$ cat src/rtl/egress_frame_reader.sv
`timescale 1ns/1ps
`default_nettype none
// ============================================================================
// Module   : egress_frame_reader
// Purpose  : Drains the read side of an async FIFO holding {last, data} words
//            and presents them as a valid/ready byte stream. A 2-entry output
//            buffer hides the FIFO's 1-cycle read latency so that one beat per
//            cycle is sustained. Frames longer than MAX_LEN beats are cut at
//            beat MAX_LEN (flagged with m_err on that last beat) and the rest
//            of the oversized frame is discarded.
// Ports    : rclk, rrst_n          read-domain clock, async active-low reset
//            fifo_r_en             read strobe to the FIFO
//            fifo_r_data           {last, data}, valid the cycle after fifo_r_en
//            fifo_r_empty          FIFO empty flag
//            m_valid/m_ready       output stream handshake
//            m_data/m_last/m_err   output beat, end of frame, truncated frame
//            frame_cnt             frames delivered (wrapping)
//            trunc_cnt             frames truncated (wrapping)
// Revision : 1.0  initial release
// ============================================================================
module egress_frame_reader #(
   parameter int DATA_WIDTH = 8,
   parameter int MAX_LEN    = 1518,
   parameter int CNT_WIDTH  = 16
) (
   input  logic                  rclk,
   input  logic                  rrst_n,
   output logic                  fifo_r_en,
   input  logic [DATA_WIDTH:0]   fifo_r_data,
   input  logic                  fifo_r_empty,
   output logic                  m_valid,
   input  logic                  m_ready,
   output logic [DATA_WIDTH-1:0] m_data,
   output logic                  m_last,
   output logic                  m_err,
   output logic [CNT_WIDTH-1:0]  frame_cnt,
   output logic [CNT_WIDTH-1:0]  trunc_cnt
);

   localparam int                 c_LEN_W     = $clog2(MAX_LEN + 1);
   localparam int                 c_ENT_W     = DATA_WIDTH + 2;   // {err, last, data}
   localparam logic [c_LEN_W-1:0] c_LEN_LIMIT = c_LEN_W'(MAX_LEN - 1);

   typedef enum logic [0:0] {
      ST_PASS = 1'b0,
      ST_DROP = 1'b1
   } state_t;

   state_t                  r_state, w_state_nxt;
   logic                    r_pending;
   logic [c_LEN_W-1:0]      r_len, w_len_nxt;
   logic [c_ENT_W-1:0]      r_mem [2];
   logic                    r_wr_ptr, r_rd_ptr;
   logic [1:0]              r_count;
   logic                    w_pop, w_push, w_trunc, w_drop_free;
   logic [c_ENT_W-1:0]      w_push_word;
   logic [2:0]              w_occ;
   logic                    w_in_last;
   logic [DATA_WIDTH-1:0]   w_in_data;

   assign w_in_last = fifo_r_data[DATA_WIDTH];
   assign w_in_data = fifo_r_data[DATA_WIDTH-1:0];

   assign m_valid = (r_count != 2'd0);
   assign {m_err, m_last, m_data} = r_mem[r_rd_ptr];
   assign w_pop   = m_valid && m_ready;

   // Buffer occupancy once every in-flight word has landed and this cycle's
   // pop has left; a new read is only issued if there is room for its word.
   assign w_occ = {1'b0, r_count} + {2'b00, r_pending} - {2'b00, w_pop};

   // While dropping, reads free-run, except when the word now being consumed
   // closes the dropped frame: the next word then belongs to a new frame and
   // will be pushed, so it has to go through the occupancy check.
   assign w_drop_free = (r_state == ST_DROP) && !(r_pending && w_in_last);

   assign fifo_r_en = rrst_n && !fifo_r_empty && (w_drop_free || (w_occ < 3'd2));

   // ------------------------------------------------------------------------
   // Frame state machine: next state, length tracking, push decision
   // ------------------------------------------------------------------------
   always_comb begin
      w_state_nxt = r_state;
      w_len_nxt   = r_len;
      w_push      = 1'b0;
      w_trunc     = 1'b0;
      w_push_word = {1'b0, w_in_last, w_in_data};
      if (r_pending) begin
         case (r_state)
            ST_PASS: begin
               w_push = 1'b1;
               if (w_in_last) begin
                  w_len_nxt = '0;
               end else if (r_len == c_LEN_LIMIT) begin
                  // Beat MAX_LEN of an oversized frame: close it with an error.
                  w_push_word = {1'b1, 1'b1, w_in_data};
                  w_trunc     = 1'b1;
                  w_len_nxt   = '0;
                  w_state_nxt = ST_DROP;
               end else begin
                  w_len_nxt = r_len + c_LEN_W'(1);
               end
            end
            ST_DROP: begin
               if (w_in_last) begin
                  w_state_nxt = ST_PASS;
               end
            end
            default: w_state_nxt = ST_PASS;
         endcase
      end
   end

   always_ff @(posedge rclk or negedge rrst_n) begin
      if (!rrst_n) begin
         r_state <= ST_PASS;
      end else begin
         r_state <= w_state_nxt;
      end
   end

   // ------------------------------------------------------------------------
   // Read tracking, output buffer and statistics
   // ------------------------------------------------------------------------
   always_ff @(posedge rclk or negedge rrst_n) begin
      if (!rrst_n) begin
         r_pending <= 1'b0;
         r_len     <= '0;
         r_mem[0]  <= '0;
         r_mem[1]  <= '0;
         r_wr_ptr  <= 1'b0;
         r_rd_ptr  <= 1'b0;
         r_count   <= 2'd0;
         frame_cnt <= '0;
         trunc_cnt <= '0;
      end else begin
         r_pending <= fifo_r_en;
         r_len     <= w_len_nxt;
         if (w_push) begin
            r_mem[r_wr_ptr] <= w_push_word;
            r_wr_ptr        <= ~r_wr_ptr;
         end
         if (w_pop) begin
            r_rd_ptr <= ~r_rd_ptr;
         end
         case ({w_push, w_pop})
            2'b10:   r_count <= r_count + 2'd1;
            2'b01:   r_count <= r_count - 2'd1;
            default: r_count <= r_count;
         endcase
         if (w_pop && m_last) begin
            frame_cnt <= frame_cnt + CNT_WIDTH'(1);
         end
         if (w_trunc) begin
            trunc_cnt <= trunc_cnt + CNT_WIDTH'(1);
         end
      end
   end

   a_no_overflow: assert property (@(posedge rclk) disable iff (!rrst_n)
      !(w_push && (r_count == 2'd2) && !w_pop));

   a_no_read_empty: assert property (@(posedge rclk) disable iff (!rrst_n)
      !(fifo_r_en && fifo_r_empty));

endmodule
`default_nettype wire
$ cat config.mk
export PLATFORM = asap7
export DESIGN_NAME = egress_frame_reader
export DESIGN_NICKNAME = d
export VERILOG_FILES = /design/src/rtl/egress_frame_reader.sv
export SDC_FILE = /design/constraint.sdc
export NUM_CORES = 1
export LEC_CHECK = 0
export BUFFER_PORTS_ARGS = -buffer_cell BUFx2_ASAP7_75t_R
export CORE_MARGIN = 2
export CORE_UTILIZATION = 40
export CORNER = WC
export CTS_CLUSTER_DIAMETER = 20
export DETAILED_ROUTE_END_ITERATION = 10
export GPL_TIMING_DRIVEN = 0
export MAX_ROUTING_LAYER = M5
export SLEW_MARGIN = 10
export SYNTH_ARGS = -nofsm -noshare
export SYNTH_HDL_FRONTEND = slang
export SYNTH_SLANG_ARGS = --single-unit
$ cat constraint.sdc
# times in ps, capacitances in fF
create_clock -name rclk -period 750 [get_ports rclk]
set_clock_uncertainty 10 [all_clocks]
set_input_delay 150 -clock rclk [delete_from_list [all_inputs] [get_ports rclk]]
set_output_delay 150 -clock rclk [all_outputs]
set_load 3 [all_outputs]
$ cat asap7_excerpts/config.mk
# From asap7/config.mk (excerpt)
# A value set with ?= is a default, which the design's own settings replace.
export DONT_USE_CELLS          = *x1p*_ASAP7* *xp*_ASAP7*
export DONT_USE_CELLS          += SDF* ICG*
export IO_PLACER_H             ?= M4
export IO_PLACER_V             ?= M5
export MIN_ROUTING_LAYER       ?= M2
export MIN_CLK_ROUTING_LAYER   ?= M4
export MAX_ROUTING_LAYER       ?= M7
$ cat asap7_excerpts/tech.lef
# From asap7/lef/asap7_tech_1x_201209.lef (excerpt)
LAYER M1
  TYPE ROUTING ;
  DIRECTION VERTICAL ;
  PITCH 0.036 ;
  WIDTH 0.018 ;
END M1
LAYER M2
  TYPE ROUTING ;
  DIRECTION HORIZONTAL ;
  WIDTH 0.018 ;
  PITCH 0.045 0.036 ;
END M2
LAYER M3
  TYPE ROUTING ;
  DIRECTION VERTICAL ;
  PITCH 0.036 ;
  WIDTH 0.018 ;
END M3
LAYER M4
  TYPE ROUTING ;
  DIRECTION HORIZONTAL ;
  PITCH 0.048 ;
  WIDTH 0.024 ;
END M4
LAYER M5
  TYPE ROUTING ;
  DIRECTION VERTICAL ;
  PITCH 0.048 ;
  WIDTH 0.024 ;
END M5
LAYER M6
  TYPE ROUTING ;
  DIRECTION HORIZONTAL ;
  PITCH 0.064 ;
  WIDTH 0.032 ;
END M6
LAYER M7
  TYPE ROUTING ;
  DIRECTION VERTICAL ;
  PITCH 0.064 ;
  WIDTH 0.032 ;
  TYPE ROUTING ;
  DIRECTION VERTICAL ;
END M7
# From asap7/lef/asap7sc7p5t_28_R_1x_220121a.lef (excerpt)
SITE asap7sc7p5t
  CLASS CORE ;
  SIZE 0.054 BY 0.270 ;
END asap7sc7p5t
$ cat asap7_excerpts/setRC.tcl
# From asap7/setRC.tcl (excerpt)
# kohm/um and fF/um, for estimates until the routed wires are extracted.
set_layer_rc -layer M2 -resistance 4.62311E-02 -capacitance 1.84542E-01
set_layer_rc -layer M3 -resistance 3.63251E-02 -capacitance 1.53955E-01
set_layer_rc -layer M4 -resistance 2.03083E-02 -capacitance 1.89434E-01
set_layer_rc -layer M5 -resistance 1.93005E-02 -capacitance 1.71593E-01
set_layer_rc -layer M6 -resistance 1.18619E-02 -capacitance 1.76146E-01
set_layer_rc -layer M7 -resistance 1.25311E-02 -capacitance 1.47030E-01
set_wire_rc -signal -resistance 3.23151E-02 -capacitance 1.73323E-01
set_wire_rc -clock -resistance 5.13971E-02 -capacitance 1.44549E-01
$ cat asap7_excerpts/cells.lib
/* An excerpt, not the whole library; the values are those that the flow read. It holds, for a
   selection of cell families, the type with the most instances after synthesis (run 1). Some cells
   of the worst setup path after layout (run 1) are included. Delay tables are given for some arcs
   of that path, cut to the rows and columns near its slews and loads. Of an arc's conditions, only
   those that set its delay on the path are kept. Units and nominal conditions, the same in each
   file, are given once. Everything else is left out. */
/* asap7/lib/NLDM/asap7sc7p5t_AO_RVT_SS_nldm_211120.lib.gz */
library (asap7sc7p5t_AO_RVT_SS_nldm_211120) {
  delay_model : table_lookup;
  capacitive_load_unit (1,ff);
  leakage_power_unit : "1pW";
  time_unit : "1ps";
  voltage_unit : "1V";
  input_threshold_pct_fall : 50;
  input_threshold_pct_rise : 50;
  nom_temperature : 100;
  nom_voltage : 0.63;
  output_threshold_pct_fall : 50;
  output_threshold_pct_rise : 50;
  slew_lower_threshold_pct_fall : 10;
  slew_lower_threshold_pct_rise : 10;
  slew_upper_threshold_pct_fall : 90;
  slew_upper_threshold_pct_rise : 90;
  operating_conditions (PVT_0P63V_100C) {
    process : 1;
    temperature : 100;
    voltage : 0.63;
  }
  lu_table_template (delay_template_7x7_x1) {
    variable_1 : input_net_transition;
    variable_2 : total_output_net_capacitance;
  }
  cell (AO21x1_ASAP7_75t_R) {
    area : 0.08748;
    leakage_power () {
      value : 1595.57;
    }
    pin (Y) {
      direction : output;
      function : "(A1 * A2) + (B)";
      max_capacitance : 46.08;
      timing () {
        related_pin : "B";
        timing_sense : positive_unate;
        timing_type : combinational;
        when : "(!A1 * A2)";
        cell_fall (delay_template_7x7_x1) {
          index_1 ("5, 10, 20");
          index_2 ("0.72, 1.44");
          values ( \
            "31.2939, 35.9284", \
            "32.5565, 37.1781", \
            "34.9007, 39.5338" \
          );
        }
      }
    }
    pin (A1) {
      direction : input;
      capacitance : 0.514506;
      rise_capacitance : 0.514506;
      fall_capacitance : 0.50706;
    }
    pin (A2) {
      direction : input;
      capacitance : 0.528252;
      rise_capacitance : 0.528014;
      fall_capacitance : 0.528252;
    }
    pin (B) {
      direction : input;
      capacitance : 0.529141;
      rise_capacitance : 0.525341;
      fall_capacitance : 0.529141;
    }
  }
  cell (AO221x1_ASAP7_75t_R) {
    area : 0.1458;
    pin (Y) {
      direction : output;
      function : "(A1 * A2) + (B1 * B2) + (C)";
      max_capacitance : 46.08;
      timing () {
        related_pin : "C";
        timing_sense : positive_unate;
        timing_type : combinational;
        when : "(A1 * !A2 * B1 * !B2)";
        cell_fall (delay_template_7x7_x1) {
          index_1 ("5, 10, 20");
          index_2 ("0.72, 1.44");
          values ( \
            "44.5211, 50.0708", \
            "45.744, 51.2952", \
            "47.9478, 53.4969" \
          );
        }
      }
    }
    pin (A1) {
      direction : input;
      capacitance : 0.437155;
      rise_capacitance : 0.434319;
      fall_capacitance : 0.437155;
    }
    pin (A2) {
      direction : input;
      capacitance : 0.404668;
      rise_capacitance : 0.403759;
      fall_capacitance : 0.404668;
    }
    pin (B1) {
      direction : input;
      capacitance : 0.483656;
      rise_capacitance : 0.483545;
      fall_capacitance : 0.483656;
    }
    pin (B2) {
      direction : input;
      capacitance : 0.451061;
      rise_capacitance : 0.451061;
      fall_capacitance : 0.44697;
    }
    pin (C) {
      direction : input;
      capacitance : 0.447895;
      rise_capacitance : 0.443705;
      fall_capacitance : 0.447895;
    }
  }
}
/* asap7/lib/NLDM/asap7sc7p5t_INVBUF_RVT_SS_nldm_220122.lib.gz */
library (asap7sc7p5t_INVBUF_RVT_SS_nldm_211120) {
  lu_table_template (delay_template_7x7_x1) {
    variable_1 : input_net_transition;
    variable_2 : total_output_net_capacitance;
  }
  cell (BUFx2_ASAP7_75t_R) {
    area : 0.0729;
    pin (Y) {
      direction : output;
      function : "A";
      max_capacitance : 92.16;
      timing () {
        related_pin : "A";
        timing_sense : positive_unate;
        timing_type : combinational;
        cell_fall (delay_template_7x7_x1) {
          index_1 ("20, 40, 80");
          index_2 ("1.44, 2.88, 5.76");
          values ( \
            "32.9584, 37.607, 45.5072", \
            "39.9892, 44.6455, 52.5143", \
            "51.0861, 56.051, 64.2226" \
          );
        }
      }
    }
    pin (A) {
      direction : input;
      capacitance : 0.5065;
      rise_capacitance : 0.5065;
      fall_capacitance : 0.506375;
    }
  }
  cell (INVx1_ASAP7_75t_R) {
    area : 0.04374;
    leakage_power () {
      value : 707.158;
    }
    pin (Y) {
      direction : output;
      function : "!A";
      max_capacitance : 46.08;
      timing () {
        related_pin : "A";
        timing_sense : negative_unate;
        timing_type : combinational;
        cell_fall (delay_template_7x7_x1) {
          index_1 ("40, 80, 160");
          index_2 ("0.72, 1.44, 2.88");
          values ( \
            "17.9629, 23.5335, 31.9242", \
            "24.2246, 32.2549, 44.0278", \
            "32.7812, 43.8698, 60.0924" \
          );
        }
      }
    }
    pin (A) {
      direction : input;
      capacitance : 0.578766;
      rise_capacitance : 0.578766;
      fall_capacitance : 0.578112;
    }
  }
}
/* asap7/lib/NLDM/asap7sc7p5t_OA_RVT_SS_nldm_211120.lib.gz */
library (asap7sc7p5t_OA_RVT_SS_nldm_211120) {
  lu_table_template (delay_template_7x7_x1) {
    variable_1 : input_net_transition;
    variable_2 : total_output_net_capacitance;
  }
  cell (OA21x2_ASAP7_75t_R) {
    area : 0.10206;
    pin (Y) {
      direction : output;
      function : "(A1 * B) + (A2 * B)";
      max_capacitance : 92.16;
      timing () {
        related_pin : "A2";
        timing_sense : positive_unate;
        timing_type : combinational;
        cell_fall (delay_template_7x7_x1) {
          index_1 ("20, 40");
          index_2 ("1.44, 2.88");
          values ( \
            "40.2472, 45.5464", \
            "46.4492, 51.7218" \
          );
        }
      }
    }
    pin (A1) {
      direction : input;
      capacitance : 0.513005;
      rise_capacitance : 0.508331;
      fall_capacitance : 0.513005;
    }
    pin (A2) {
      direction : input;
      capacitance : 0.542924;
      rise_capacitance : 0.542924;
      fall_capacitance : 0.542145;
    }
    pin (B) {
      direction : input;
      capacitance : 0.531608;
      rise_capacitance : 0.531608;
      fall_capacitance : 0.525547;
    }
  }
}
/* asap7/lib/NLDM/asap7sc7p5t_SEQ_RVT_SS_nldm_220123.lib */
library (asap7sc7p5t_SEQ_RVT_SS_nldm_220123) {
  lu_table_template (delay_template_7x7) {
    variable_1 : input_net_transition;
    variable_2 : total_output_net_capacitance;
  }
  cell (DFFASRHQNx1_ASAP7_75t_R) {
    area : 0.37908;
    leakage_power () {
      value : 4004.39;
    }
    pin (QN) {
      direction : output;
      function : "IQN";
      max_capacitance : 46.08;
      timing () {
        related_pin : "CLK";
        timing_sense : non_unate;
        timing_type : rising_edge;
        cell_rise (delay_template_7x7) {
          index_1 ("20, 40");
          index_2 ("1.44, 2.88, 5.76");
          values ( \
            "89.1247, 102.605, 124.919", \
            "96.0466, 109.524, 131.846" \
          );
        }
      }
    }
    pin (CLK) {
      direction : input;
      capacitance : 0.433982;
      rise_capacitance : 0.433982;
      fall_capacitance : 0.433396;
    }
    pin (D) {
      direction : input;
      capacitance : 0.527811;
      rise_capacitance : 0.527811;
      fall_capacitance : 0.521693;
    }
    pin (RESETN) {
      direction : input;
      capacitance : 0.704025;
      rise_capacitance : 0.704025;
      fall_capacitance : 0.701066;
    }
    pin (SETN) {
      direction : input;
      capacitance : 1.02641;
      rise_capacitance : 1.02641;
      fall_capacitance : 1.0259;
    }
    ff (IQN,IQNN) {
      clear : "!SETN";
      clocked_on : "CLK";
      next_state : "!D";
      preset : "!RESETN";
    }
  }
}
/* asap7/lib/NLDM/asap7sc7p5t_SIMPLE_RVT_SS_nldm_211120.lib.gz */
library (asap7sc7p5t_SIMPLE_RVT_SS_nldm_211120) {
  lu_table_template (delay_template_7x7_x1) {
    variable_1 : input_net_transition;
    variable_2 : total_output_net_capacitance;
  }
  cell (AND3x1_ASAP7_75t_R) {
    area : 0.08748;
    pin (Y) {
      direction : output;
      function : "(A * B * C)";
      max_capacitance : 46.08;
      timing () {
        related_pin : "C";
        timing_sense : positive_unate;
        timing_type : combinational;
        cell_fall (delay_template_7x7_x1) {
          index_1 ("5, 10, 20");
          index_2 ("0.72, 1.44");
          values ( \
            "22.2503, 26.3126", \
            "23.9155, 27.985", \
            "27.5578, 31.6213" \
          );
        }
      }
    }
    pin (A) {
      direction : input;
      capacitance : 0.548668;
      rise_capacitance : 0.547046;
      fall_capacitance : 0.548668;
    }
    pin (B) {
      direction : input;
      capacitance : 0.511133;
      rise_capacitance : 0.511133;
      fall_capacitance : 0.501984;
    }
    pin (C) {
      direction : input;
      capacitance : 0.510343;
      rise_capacitance : 0.510343;
      fall_capacitance : 0.499426;
    }
  }
  cell (XNOR2x2_ASAP7_75t_R) {
    area : 0.16038;
    leakage_power () {
      value : 3279.96;
    }
    pin (Y) {
      direction : output;
      function : "(A * B) + (!A * !B)";
      max_capacitance : 92.16;
    }
    pin (A) {
      direction : input;
      capacitance : 0.902191;
      rise_capacitance : 0.901377;
      fall_capacitance : 0.902191;
    }
    pin (B) {
      direction : input;
      capacitance : 0.858791;
      rise_capacitance : 0.858791;
      fall_capacitance : 0.773648;
    }
  }
}
== Word-level counts from Yosys, hierarchy flattened ==
Cells that the tools add are included.

* Register bits after elaboration: 69

* Multiplexer cells: 21
* Order comparisons: 4
* Equal/unequal tests: 3
* Bitwise logic cells: 5
* $add $sub $neg: 7
* Reduce and logical (&&, ||, !) cells: 13

{| class="wikitable"
|+ Operator list
! kind !! count
|-
| 10-bit 2-to-1 mux || 8
|-
| 16-bit by 1-bit adder with 16-bit output, second input constant || 2
|-
| 11-bit 2-to-1 mux || 2
|-
| 20-bit bitwise mux || 1
|-
| 11-bit by 1-bit adder with 11-bit output, second input constant || 1
|-
| 11-bit == test, second input constant || 1
|-
| 10-bit demux with 1-bit select || 1
|-
| 1-bit logical AND || 7
|-
| 1-bit 2-to-1 mux || 7
|-
| 2-bit >= comparator, second input constant || 2
|-
| 1-bit NOT with 2-bit output || 2
|-
| 2-bit one-hot mux with 2 select lines || 1
|-
| 2-bit nonzero test || 2
|-
| 2-bit by 1-bit adder with 3-bit output || 1
|-
| 3-bit by 2-bit < comparator with 1-bit output, second input constant || 1
|-
| 1-bit NOT || 3
|-
| 3-bit by 1-bit subtractor with 3-bit output || 1
|-
| 2-bit by 1-bit adder with 2-bit output, second input constant || 1
|-
| 2-bit by 1-bit == test with 1-bit output, second input constant || 1
|-
| 2-bit == test, second input constant || 1
|-
| 1-bit zero test || 2
|-
| 2-bit by 1-bit < comparator with 1-bit output, second input constant || 1
|-
| 1-bit one-hot mux with 2 select lines || 1
|-
| 2-bit AND reduction || 1
|-
| 2 further kinds || 2
|}

== Logic depth before layout (Yosys ltp) ==
Gate-level depths: netlist (run 1).

* Word-level depth: 6
* Depth in mapped cells: 7

== Worst setup path before layout (run 1) ==
Ideal clock, no wire load.

* Path kind: register -> register
* From: register r_len[5]
* To: register trunc_cnt[11]
* Cell stages (with the launch flop): 7
* Path buffers: 1
* Slack: 273.9 ps
* Arrival: 427.4 ps
* Clock period less this slack: 476.1 ps
* Path through: DFFASRHQNx1 -> OR2x2 -> OR5x1 -> OR4x1 -> BUFx6f -> OR5x1 -> XNOR2x1

* Word-level cells in the longest chain between the ends: 5

{| class="wikitable"
|+ Ends and longest elaborated chain
! item !! line !! source
|-
| start: declaration || 51 || <nowiki>logic [c_LEN_W-1:0] r_len, w_len_nxt;</nowiki>
|-
| start signal: assignment || 138 || <nowiki>r_len <= w_len_nxt;</nowiki>
|-
| 11-bit == test || 94 || <nowiki>end else if (r_len == c_LEN_LIMIT) begin</nowiki>
|-
| 1-bit 2-to-1 mux || 94 ||
|-
| 1-bit 2-to-1 mux || 92 || <nowiki>if (w_in_last) begin</nowiki>
|-
| 1-bit 2-to-1 mux || 89 || <nowiki>case (r_state)</nowiki>
|-
| 1-bit 2-to-1 mux || 88 || <nowiki>if (r_pending) begin</nowiki>
|-
| end signal: assignment || 155 || <nowiki>trunc_cnt <= trunc_cnt + CNT_WIDTH'(1);</nowiki>
|-
| end: declaration || 37 || <nowiki>output logic [CNT_WIDTH-1:0] trunc_cnt</nowiki>
|}

Every way passes these cells.
A chain may end at the register's enable or synchronous reset.

== Final worst setup path (run 1) ==
* From: register r_state
* To: output fifo_r_en

* Word-level cells in the longest chain between the ends: 3

{| class="wikitable"
|+ Ends and longest elaborated chain
! item !! line !! source
|-
| start: declaration || 49 || <nowiki>state_t r_state, w_state_nxt;</nowiki>
|-
| start signal: assignment || 118 || <nowiki>r_state <= w_state_nxt;</nowiki>
|-
| 1-bit logical AND || 75 || <nowiki>assign w_drop_free = (r_state == ST_DROP) && !(r_pending && w_in_last);</nowiki>
|-
| 1-bit logical OR || 77 || <nowiki>assign fifo_r_en = rrst_n && !fifo_r_empty && (w_drop_free || (w_occ < 3'd2));</nowiki>
|-
| 1-bit logical AND || 77 ||
|-
| end: declaration || 28 || <nowiki>output logic fifo_r_en,</nowiki>
|}

Every way passes these cells.

== Use of the excerpt's cells after synthesis (run 1) ==
{| class="wikitable"
|+ Cells by type
! library cell !! count !! area (µm²)
|-
| DFFASRHQNx1 || 69 || 26.157
|-
| INVx1 || 44 || 1.925
|-
| XNOR2x2 || 22 || 3.528
|-
| AO21x1 || 22 || 1.925
|-
| BUFx2 || 10 || 0.729
|-
| AND3x1 || 7 || 0.612
|-
| OA21x2 || 6 || 0.612
|-
| AO221x1 || 1 || 0.146
|-
| other types (19) || 137 || 14.609
|-
| all cells || 318 || 50.243
|}

== Worst setup path after layout (run 1), arc by arc ==
Extracted parasitics: loads include the wires, and delays are computed at the effective capacitance, not at the whole load.

* Path kind: register -> output
* Launch clock arrival: 89.5 ps

{| class="wikitable"
|+ Arcs
! library cell !! timing arc !! transitions !! wire delay to the input (ps) !! input slew (ps) !! load (fF) !! cell delay (ps)
|-
| DFFASRHQNx1 || CLK -> QN || rise -> rise || 0.0 || 30.5 || 3.48 || 110.7
|-
| INVx1 || A -> Y || rise -> fall || 0.5 || 71.7 || 1.87 || 33.7
|-
| OA21x2 || A2 -> Y || fall -> fall || 0.2 || 36.9 || 0.52 || 42.1
|-
| AO221x1 || C -> Y || fall -> fall || 0.0 || 13.4 || 0.58 || 45.4
|-
| AO21x1 || B -> Y || fall -> fall || 0.0 || 17.5 || 0.88 || 35.3
|-
| AND3x1 || C -> Y || fall -> fall || 0.1 || 18.7 || 1.30 || 30.3
|-
| BUFx2 || A -> Y || fall -> fall || 0.2 || 20.2 || 3.47 || 39.1
|}

* Arrival: 427.5 ps
* Data required time: 590.0 ps
* Slack: 162.5 ps

==> results.json, run 1 <==
{
  "ant_nets": 0,
  "grt_pass1_wl_mm": 1.51,
  "clk_path_buf_depth": 2,
  "worstSetupStartpointType": "flip-flop",
  "hold_path.class": "input pin to asynchronous set/reset pin",
  "regArea_sq_um": 26.2,
  "status": "complete, no violations",
  "ys_ff_latch": 69,
  "grt_pass1_vias": 2991,
  "worst_ir_drop_vdd_mv": 2.76,
  "synthDistinctLibCells": 27,
  "place.gp.congestion": 0.583,
  "leakage_uw": 0.574,
  "rows": 40,
  "slew_headroom": 0.445,
  "die_area_sq_um": 231,
  "rrSetupSlack_ps": 252,
  "period_needed_ps": 587,
  "finalSetupTns_ps": 0,
  "dr.pass1.iters": 2,
  "die_y_um": 15.2,
  "cts_tree": "built",
  "maxSlewViolCount": 0,
  "num_antenna_cells": 0,
  "total_power_uw": 287,
  "drive_above_1_share": 0.325,
  "synth_ff_type": "DFFASRHQNx1",
  "drc": 0,
  "path_cells": "INVx1 > OA21x2 > AO221x1 > AO21x1 > AND3x1 > BUFx2",
  "p_per_area_nw_per_um2": 4650,
  "cts_setup_buffers": 0,
  "clkTransAtPathRegs_ps": 33,
  "cts_hold_buffers": 0,
  "fmax_ghz": 1.70,
  "worst_slew_pin_slew_ps": 178,
  "vias": 3243,
  "root_buffer": "BUFx4",
  "cp.required_ps": 590,
  "hold_violations": 0,
  "io_pins": 57,
  "yosysWarnings": 1,
  "reg2regPathDepth": 6,
  "crit_type": "flip-flop to primary output",
  "hpwl_um": 700,
  "synth_area_leaders": "DFFASRHQNx1 (52%), XNOR2x2 (7.0%), AO21x1 (3.8%)",
  "via_per_inst": 6.02,
  "grt_overflow": 0,
  "netlist_area_sq_um": 50.2,
  "synth_top_area_share": 0.521,
  "period_share": 0.783,
  "cts_max_level": 3,
  "fp.coreArea_sq_um": 120,
  "hold_ws_ps": 57.5,
  "cts-resized-gates": 0,
  "multi_input_area_sq_um": 20.9,
  "rsz0062_at_grt": "false",
  "cp_max_fo": 5,
  "drv_cap": 0,
  "fin_util": 0.514,
  "routed_wirelength_um": 929,
  "numPortBuffers": 56,
  "yosysTopAreaCell": "DFFASRHQNx1",
  "layout.nets": 468,
  "critPathCaptureType": "primary output",
  "avgSynthCellArea_sq_um": 0.158,
  "first_iter_violations": 55,
  "clock_sinks": 69,
  "postSynth.asyncResetShare": 1.00,
  "worst_ep_arrival_time_ps": 427,
  "grt_usage": 0.0672,
  "synth_seq_area_share": 0.521,
  "wl_per_cell_um": 1.72,
  "max_stage_delay_ps": 111,
  "cpMaxStageDelayCell": "DFFASRHQNx1",
  "cts_made_buffers": 9,
  "nFillCells": 651,
  "area.growth.synth_to_final_pct": 22.9,
  "setup_viol": 0,
  "die_x_um": 15.2,
  "grt_start_max_net_pins": 27,
  "initial_utilization": 0.418,
  "clk_latency_ps": 91,
  "syn_inst": 318
}
==> path summary, 6_finish.rpt <==
path,from,to
min in group rclk,fifo_r_empty,r_pending
worst min register to register,r_len[1],r_len[1]
worst max register to register,r_pending,r_mem[9]
worst min-delay path,rrst_n,frame_cnt[7]
max in group asynchronous,rrst_n,r_mem[3]
worst max-delay path,r_state,fifo_r_en
==> layer usage <==
layer  track usage  vias to the layer above  part of all wire  wire (um)
M7               -                        -                 0          0
M6               -                        0                 0          0
M5          0.0212                        0             0.047         44
M4          0.0239                       52             0.071         66
M3          0.0945                      143              0.47        434
M2           0.115                     1822              0.41        383
M1               -                     1226                 -          -
==> layout by cell type, fill, tap and decap left out, types with 4 or more instances in the layout <==
cell         instances
AND2x2              18
AND3x1               7
AO21x1              22
AOI21x1              9
BUFx2               69
BUFx4               10
DFFASRHQNx1         69
INVx1               44
NAND2x1             11
NOR2x1              19
OA21x2               6
OAI21x1             12
OR2x2                4
OR3x1               17
OR4x1               12
OR4x2                6
OR5x1                8
TIEHIx1             69
XNOR2x1             10
XNOR2x2             22
==> layout make-up <==
class                   count  area share
repair buffers             58      0.0761
inverters                  44      0.0312
tie cells                  69      0.0489
clock buffers              14      0.0229
multi-input cells         191       0.338
plain buffers              13      0.0198
flip-flops and latches     69       0.424
clock inverters             1     0.00118
well taps                  80      0.0378
==> state kept, by name, summed over array words and instances (netlist names) <==
register,flops
r_state,1
trunc_cnt,16
r_len,11
r_pending,1
r_rd_ptr,1
r_mem,20
r_count,2
frame_cnt,16
r_wr_ptr,1
==> synth_stat cells (2+ instances only) <==
library cell / n
OA21x2: 6
OA211x2: 2
AND3x1: 7
AOI21x1: 9
XNOR2x1: 10
OR2x2: 4
AND2x2: 18
INVx1: 44
OR3x1: 17
OR4x2: 6
NOR2x1: 19
NAND2x1: 11
OR5x1: 8
XOR2x2: 3
AO21x1: 22
BUFx2: 10
XNOR2x2: 22
OAI21x1: 12
DFFASRHQNx1: 69
OR4x1: 12
==> cells by family (layout without fill, tap and decap cells) <==
logic type / Yosys count / after routing / synth area share
flip-flops: 69 / 69 / 0.521
AO/OA/AOI/OAI: 52 / 52 / 0.107
buffers and inverters: 57 / 130 / 0.0627
XOR/XNOR: 35 / 35 / 0.115
AND/OR/NAND/NOR: 104 / 104 / 0.194
other: 1 / 69 / 0.000871
==> power breakdown <==
part           total, uW  internal (uW)  switching (uW)
Sequential           117           98.8            17.9
Clock               53.3           25.6            27.6
Combinational        117           56.8            59.6
==> worst max-delay path: cells and delay by family (launching register included) <==
family	cells	cell delay [ps]
flops	1	111
buf+inv	2	73
compound gates	3	123
simple gates	1	30
==> metrics by stage <==
stage          worst slack [ps]  cells  instance area [sq um]
3_5_place_dp                217    524                   60.2
4_1_cts                     158    539                   61.7
5_1_grt                     138    539                   61.7
6_report                    163    539                   61.7
2_1_floorplan               274    386                   53.2
3_3_place_gp               66.5    522                   59.6
(Power assumes the default switching activity.)
==> inputs of run 2 (changes only) <==
- clock period: 750 -> 490 ps (I/O delays scaled with it)
==> run 2 against run 1 <==
The run now ends with negative setup slack unresolved. Utilization rose by 1.0 points. Setup slack lost 180 ps. Hold slack got worse by 31 ps. Critical path depth is the same. Largest cell class unchanged. Critical path type unchanged. Sequential cell count is the same. Largest power group is now combinational logic. Die area unchanged. Critical endpoint unchanged. Highest routed layer unchanged.
==> results.json, run 2 (same netlist as run 1, synthesis figures left out) <==
{
  "final_cells": 552,
  "drive_above_1_share": 0.350,
  "worstSetupStartpointType": "flip-flop",
  "critPathCaptureType": "primary output",
  "routed_wirelength_um": 944,
  "place_inst": 524,
  "worst_ep_arrival_time_ps": 404,
  "nFillCells": 667,
  "finalSetupTns_ps": -22.1,
  "clock_sinks": 69,
  "worst_ir_drop_vdd_mv": 4.22,
  "cpMaxStageDelayCell": "DFFASRHQNx1",
  "path_cells": "BUFx6f > OA21x2 > AO221x1 > AO21x1 > AND3x1 > BUFx3",
  "regMostFlops": "r_mem",
  "setup_viol": 1,
  "hold_violations": 0,
  "worst_slew_pin_slew_ps": 107,
  "place.gp.congestion": 0.583,
  "first_iter_violations": 61,
  "drv_cap": 0,
  "critPathBufInv": 2,
  "rrSetupSlack_ps": 7,
  "cts_tree": "built",
  "root_buffer": "BUFx4",
  "regArea_sq_um": 26.2,
  "vias": 3280,
  "slew_headroom": 0.665,
  "layout.nets": 481,
  "die_y_um": 15.2,
  "drc": 0,
  "p_per_area_nw_per_um2": 7070,
  "cp_top_family": "compound AO/OA/AOI/OAI gates",
  "area.growth.synth_to_final_pct": 25.3,
  "num_antenna_cells": 0,
  "clk_latency_ps": 91,
  "ant_nets": 0,
  "failed_checks": "negative setup slack",
  "cts_max_level": 3,
  "multi_input_area_sq_um": 21.0,
  "hpwl_um": 700,
  "grt_usage": 0.0676,
  "period_needed_ps": 512,
  "die_area_sq_um": 231,
  "rsz0062_at_grt": "true",
  "period_share": 1.05,
  "status": "complete, but fails checks",
  "fp.coreArea_sq_um": 120,
  "initial_utilization": 0.418,
  "cts_made_buffers": 9,
  "grt_overflow": 0,
  "wl_per_cell_um": 1.71,
  "grt_pass1_vias": 3012,
  "grt_pass1_wl_mm": 1.52,
  "clkTransAtPathRegs_ps": 32,
  "leakage_uw": 0.599,
  "top_regs": "r_mem x20, frame_cnt x16, trunc_cnt x16",
  "io_pins": 57,
  "mostFrequentLayoutCells": "BUFx2 (77), DFFASRHQNx1 (69), TIEHIx1 (69), INVx1 (43)",
  "fin_ws_ps": -22.1,
  "maxSlewViolCount": 0,
  "dr.pass1.iters": 2,
  "rows": 40,
  "numPortBuffers": 56,
  "final_common_cell": "BUFx2",
  "cp_max_fo": 6,
  "crit_type": "flip-flop to primary output",
  "cp.required_ps": 382,
  "max_stage_delay_ps": 95,
  "largest_reg_flops": 20,
  "die_x_um": 15.2,
  "hold_path.class": "input pin to flip-flop",
  "via_per_inst": 5.94,
  "clk_path_buf_depth": 2,
  "fmax_ghz": 1.95,
  "grt_start_max_net_pins": 27
}
[run 2: changes by cell type in the layout (fill, tap and decap cells not counted)]
cell | before | now
BUFx2 | 69 | 77
NOR2x1 | 19 | 18
BUFx3 | 1 | 5
INVx1 | 44 | 43
NOR2x2 | 0 | 1
INVx3 | 1 | 2
NAND2x1 | 11 | 10
NAND2x2 | 1 | 2
BUFx6f | 1 | 2
[run 2: cell type report]
cell class	count	share of cell area
Multi-Input combinational cell	191	0.334
Tie cell	69	0.0479
Clock inverter	1	0.00116
Inverter	44	0.0310
Timing Repair Buffer	71	0.0903
Sequential cell	69	0.415
Clock buffer	14	0.0225
Buffer	13	0.0208
Tap cell	80	0.0371
[run 2: metrics by stage]
stage	total power (uW)	hold WS [ps]	setup slack, ps	utilization	instance area (sq um)
4_1_cts	446	3.57	-31.0	0.517	62.1
3_5_place_dp	363	87.4	-6.95	0.501	60.2
6_report	445	26.6	-22.1	0.524	63.0
5_1_grt	467	16.9	-39.2	0.524	63.0
2_1_floorplan	316	59.8	13.9	-	53.2
3_3_place_gp	360	85.7	-89.5	0.496	59.6
[run 2: routing by layer]
layer,global-route usage,share of wire,wire [um]
M2,0.115,0.41,389
M3,0.0956,0.48,449
M4,0.0241,0.066,62
M5,0.0206,0.044,42
M6,-,0,0
M7,-,0,0
[run 2: path summary, 6_finish.rpt]
path,startpoint,to,cells after the start
min,fifo_r_data[6],r_mem[6],2
max,r_count[1],fifo_r_en,6
max reg2reg,r_len[7],trunc_cnt[5],7
min in group asynchronous,rrst_n,frame_cnt[7],2
min reg2reg,r_len[1],r_len[1],1
max in group asynchronous,rrst_n,r_mem[10],3
[run 2: power by group]
group	internal [uW]	switching (uW)
Clock	39.3	42.0
Combinational	91.3	93.0
Sequential	151	27.9
Total	282	163
[run 2: repair_timing]
item / 4_1_cts / 5_1_grt
cloned: 0 / 1
setup buffers: 3 / 8
hold endpoints to repair: 0 / 1
resized for setup: 4 / 5
hold buffers: 0 / 1
pin swaps: 1 / 3
setup endpoints to repair: 19 / 8
==> inputs of run 3 (changes only) <==
- CORE_UTILIZATION: 40 -> 50
- PLACE_DENSITY: not set -> 0.75
==> run 3 against run 2 <==
The flow still finishes with violations (negative setup slack). Sequential power is essentially flat. Setup slack got worse by 0.25 ps. Non-clock buffer count increased by 9. Highest routed layer unchanged.
==> results.json, run 3 (same netlist as run 1, synthesis figures left out) <==
{
  "period_needed_ps": 512,
  "clk_latency_ps": 97,
  "cp.required_ps": 382,
  "top_regs": "r_mem x20, frame_cnt x16, trunc_cnt x16",
  "failed_checks": "negative setup slack",
  "drc": 0,
  "finalSetupTns_ps": -22.4,
  "dp_slack_ps": -5.71,
  "via_per_inst": 6.06,
  "drive_above_1_share": 0.367,
  "routed_wirelength_um": 932,
  "final_common_cell": "BUFx2",
  "hpwl_um": 669,
  "initial_utilization": 0.520,
  "setup_viol": 1,
  "rows": 36,
  "cpMaxStageDelayCell": "DFFASRHQNx1",
  "worstSetupStartpointType": "flip-flop",
  "clk_path_buf_depth": 2,
  "area.growth.synth_to_final_pct": 26.2,
  "slew_headroom": 0.599,
  "wl_per_cell_um": 1.68,
  "status": "complete, but fails checks",
  "vias": 3358,
  "clkTransAtPathRegs_ps": 58,
  "dr_wl_m4_um": 73,
  "die_y_um": 14.0,
  "rsz0062_at_grt": "true",
  "place_inst": 515,
  "cp_max_fo": 3,
  "power_frac_comb": 0.416,
  "grt_overflow": 0,
  "p_sw_uw": 169,
  "cts_max_level": 3,
  "swShare": 0.375,
  "clock_sinks": 69,
  "grt_pass1_wl_mm": 1.51,
  "m2Wirelength_um": 358,
  "root_buffer": "BUFx2",
  "place.gp.congestion": 0.587,
  "seq_power_share": 0.397,
  "grt_usage": 0.0761,
  "period_share": 1.05,
  "hold_path.class": "input pin to flip-flop",
  "die_x_um": 14.0,
  "path_cells": "INVx2 > OA21x2 > AO221x1 > AO21x1 > AND3x1 > BUFx3",
  "num_antenna_cells": 0,
  "fmax_ghz": 1.95,
  "p_per_area_nw_per_um2": 7090,
  "drv_cap": 0,
  "first_iter_violations": 124,
  "grt_pass1_vias": 3170,
  "die_area_sq_um": 197,
  "max_stage_delay_ps": 105,
  "worst_ir_drop_vdd_mv": 3.03,
  "crit_type": "flip-flop to primary output",
  "ant_nets": 0,
  "fp.coreArea_sq_um": 96.6,
  "critPathBufInv": 2,
  "fin_ws_ps": -22.4,
  "hold_violations": 0,
  "largest_reg_flops": 20,
  "regMostFlops": "r_mem",
  "cp_top_family": "compound AO/OA/AOI/OAI gates",
  "fin_util": 0.657,
  "leakage_uw": 0.615,
  "cts_made_buffers": 9,
  "maxSlewViolCount": 0,
  "final_cells": 554,
  "dr.pass1.iters": 4,
  "layout.nets": 490,
  "numPortBuffers": 56,
  "io_pins": 57,
  "p_clk_frac": 0.187,
  "intPower_uw": 280,
  "critPathCaptureType": "primary output",
  "cts_tree": "built",
  "worst_slew_pin_slew_ps": 128,
  "mostFrequentLayoutCells": "BUFx2 (88), DFFASRHQNx1 (69), TIEHIx1 (69), INVx1 (42), XNOR2x2 (22)",
  "worst_ep_arrival_time_ps": 404,
  "grt_start_max_net_pins": 37,
  "dr_wl_m3_um": 465
}
==> run 3: cell types whose count changed in the layout (fill, tap and decap cells not counted), sizes merged <==
cell	change
BUF	+7
INV	+3
==> run 3: power by group through the flow <==
stage	registers, uW	clock network, uW	logic [uW]
floorplan	178	0	137
global placement	181	0	177
detailed placement	181	0	179
CTS	179	84.7	187
global route	181	89.3	199
finish	178	84.0	187
==> run 3: final cells by class <==
type                    count  area [sq um]
clock buffers              12          1.24
well taps                  72          2.10
repair buffers             81          6.42
plain buffers              12          1.17
tie cells                  69          3.02
fillers                   511          33.2
inverters                  44          1.97
flip-flops and latches     69          26.2
multi-input cells         191          21.0
clock inverters             4         0.335
==> run 3: per-layer routing <==
layer	share of wire	vias up	track usage
M1	-	1274	-
M2	0.38	1888	0.125
M3	0.50	150	0.119
M4	0.078	46	0.0237
M5	0.035	0	0.0177
M6	0	0	-
M7	0	-	-
==> run 3: metrics by stage <==
| step | hold slack (ps) | power, uW | area [sq um] |
|---|---|---|---|
| global route | 1.09 | 469 | 63.4 |
| CTS | 3.93 | 450 | 62.4 |
| detailed placement | 88.3 | 361 | 59.7 |
| floorplan | 59.8 | 316 | 53.2 |
| global placement | 85.6 | 358 | 59.4 |
| finish | 11.6 | 450 | 63.4 |
==> run 3: final timing paths <==
path / startpoint / cells past startpoint / endpoint / slack (ps)
setup / recovery: r_state / 6 / fifo_r_en / -22
hold / removal: fifo_r_data[5] / 2 / r_mem[5] / 12
setup reg to reg: r_len[5] / 6 / trunc_cnt[11] / 7
hold reg to reg: trunc_cnt[15] / 2 / trunc_cnt[15] / 89
max in group asynchronous: rrst_n / 3 / r_mem[16] / 325
min in group asynchronous: rrst_n / 2 / trunc_cnt[6] / 27
==> run 3: what timing repair did <==
| action | CTS | global route |
|---|---|---|
| endpoints found under the setup margin | 30 | 20 |
| setup buffers | 12 | 8 |
| hold buffers | 0 | 2 |
| endpoints found under the hold margin | 0 | 5 |
| pin swaps | 3 | 6 |
| cloned | 0 | 2 |
| gates resized for setup | 6 | 6 |
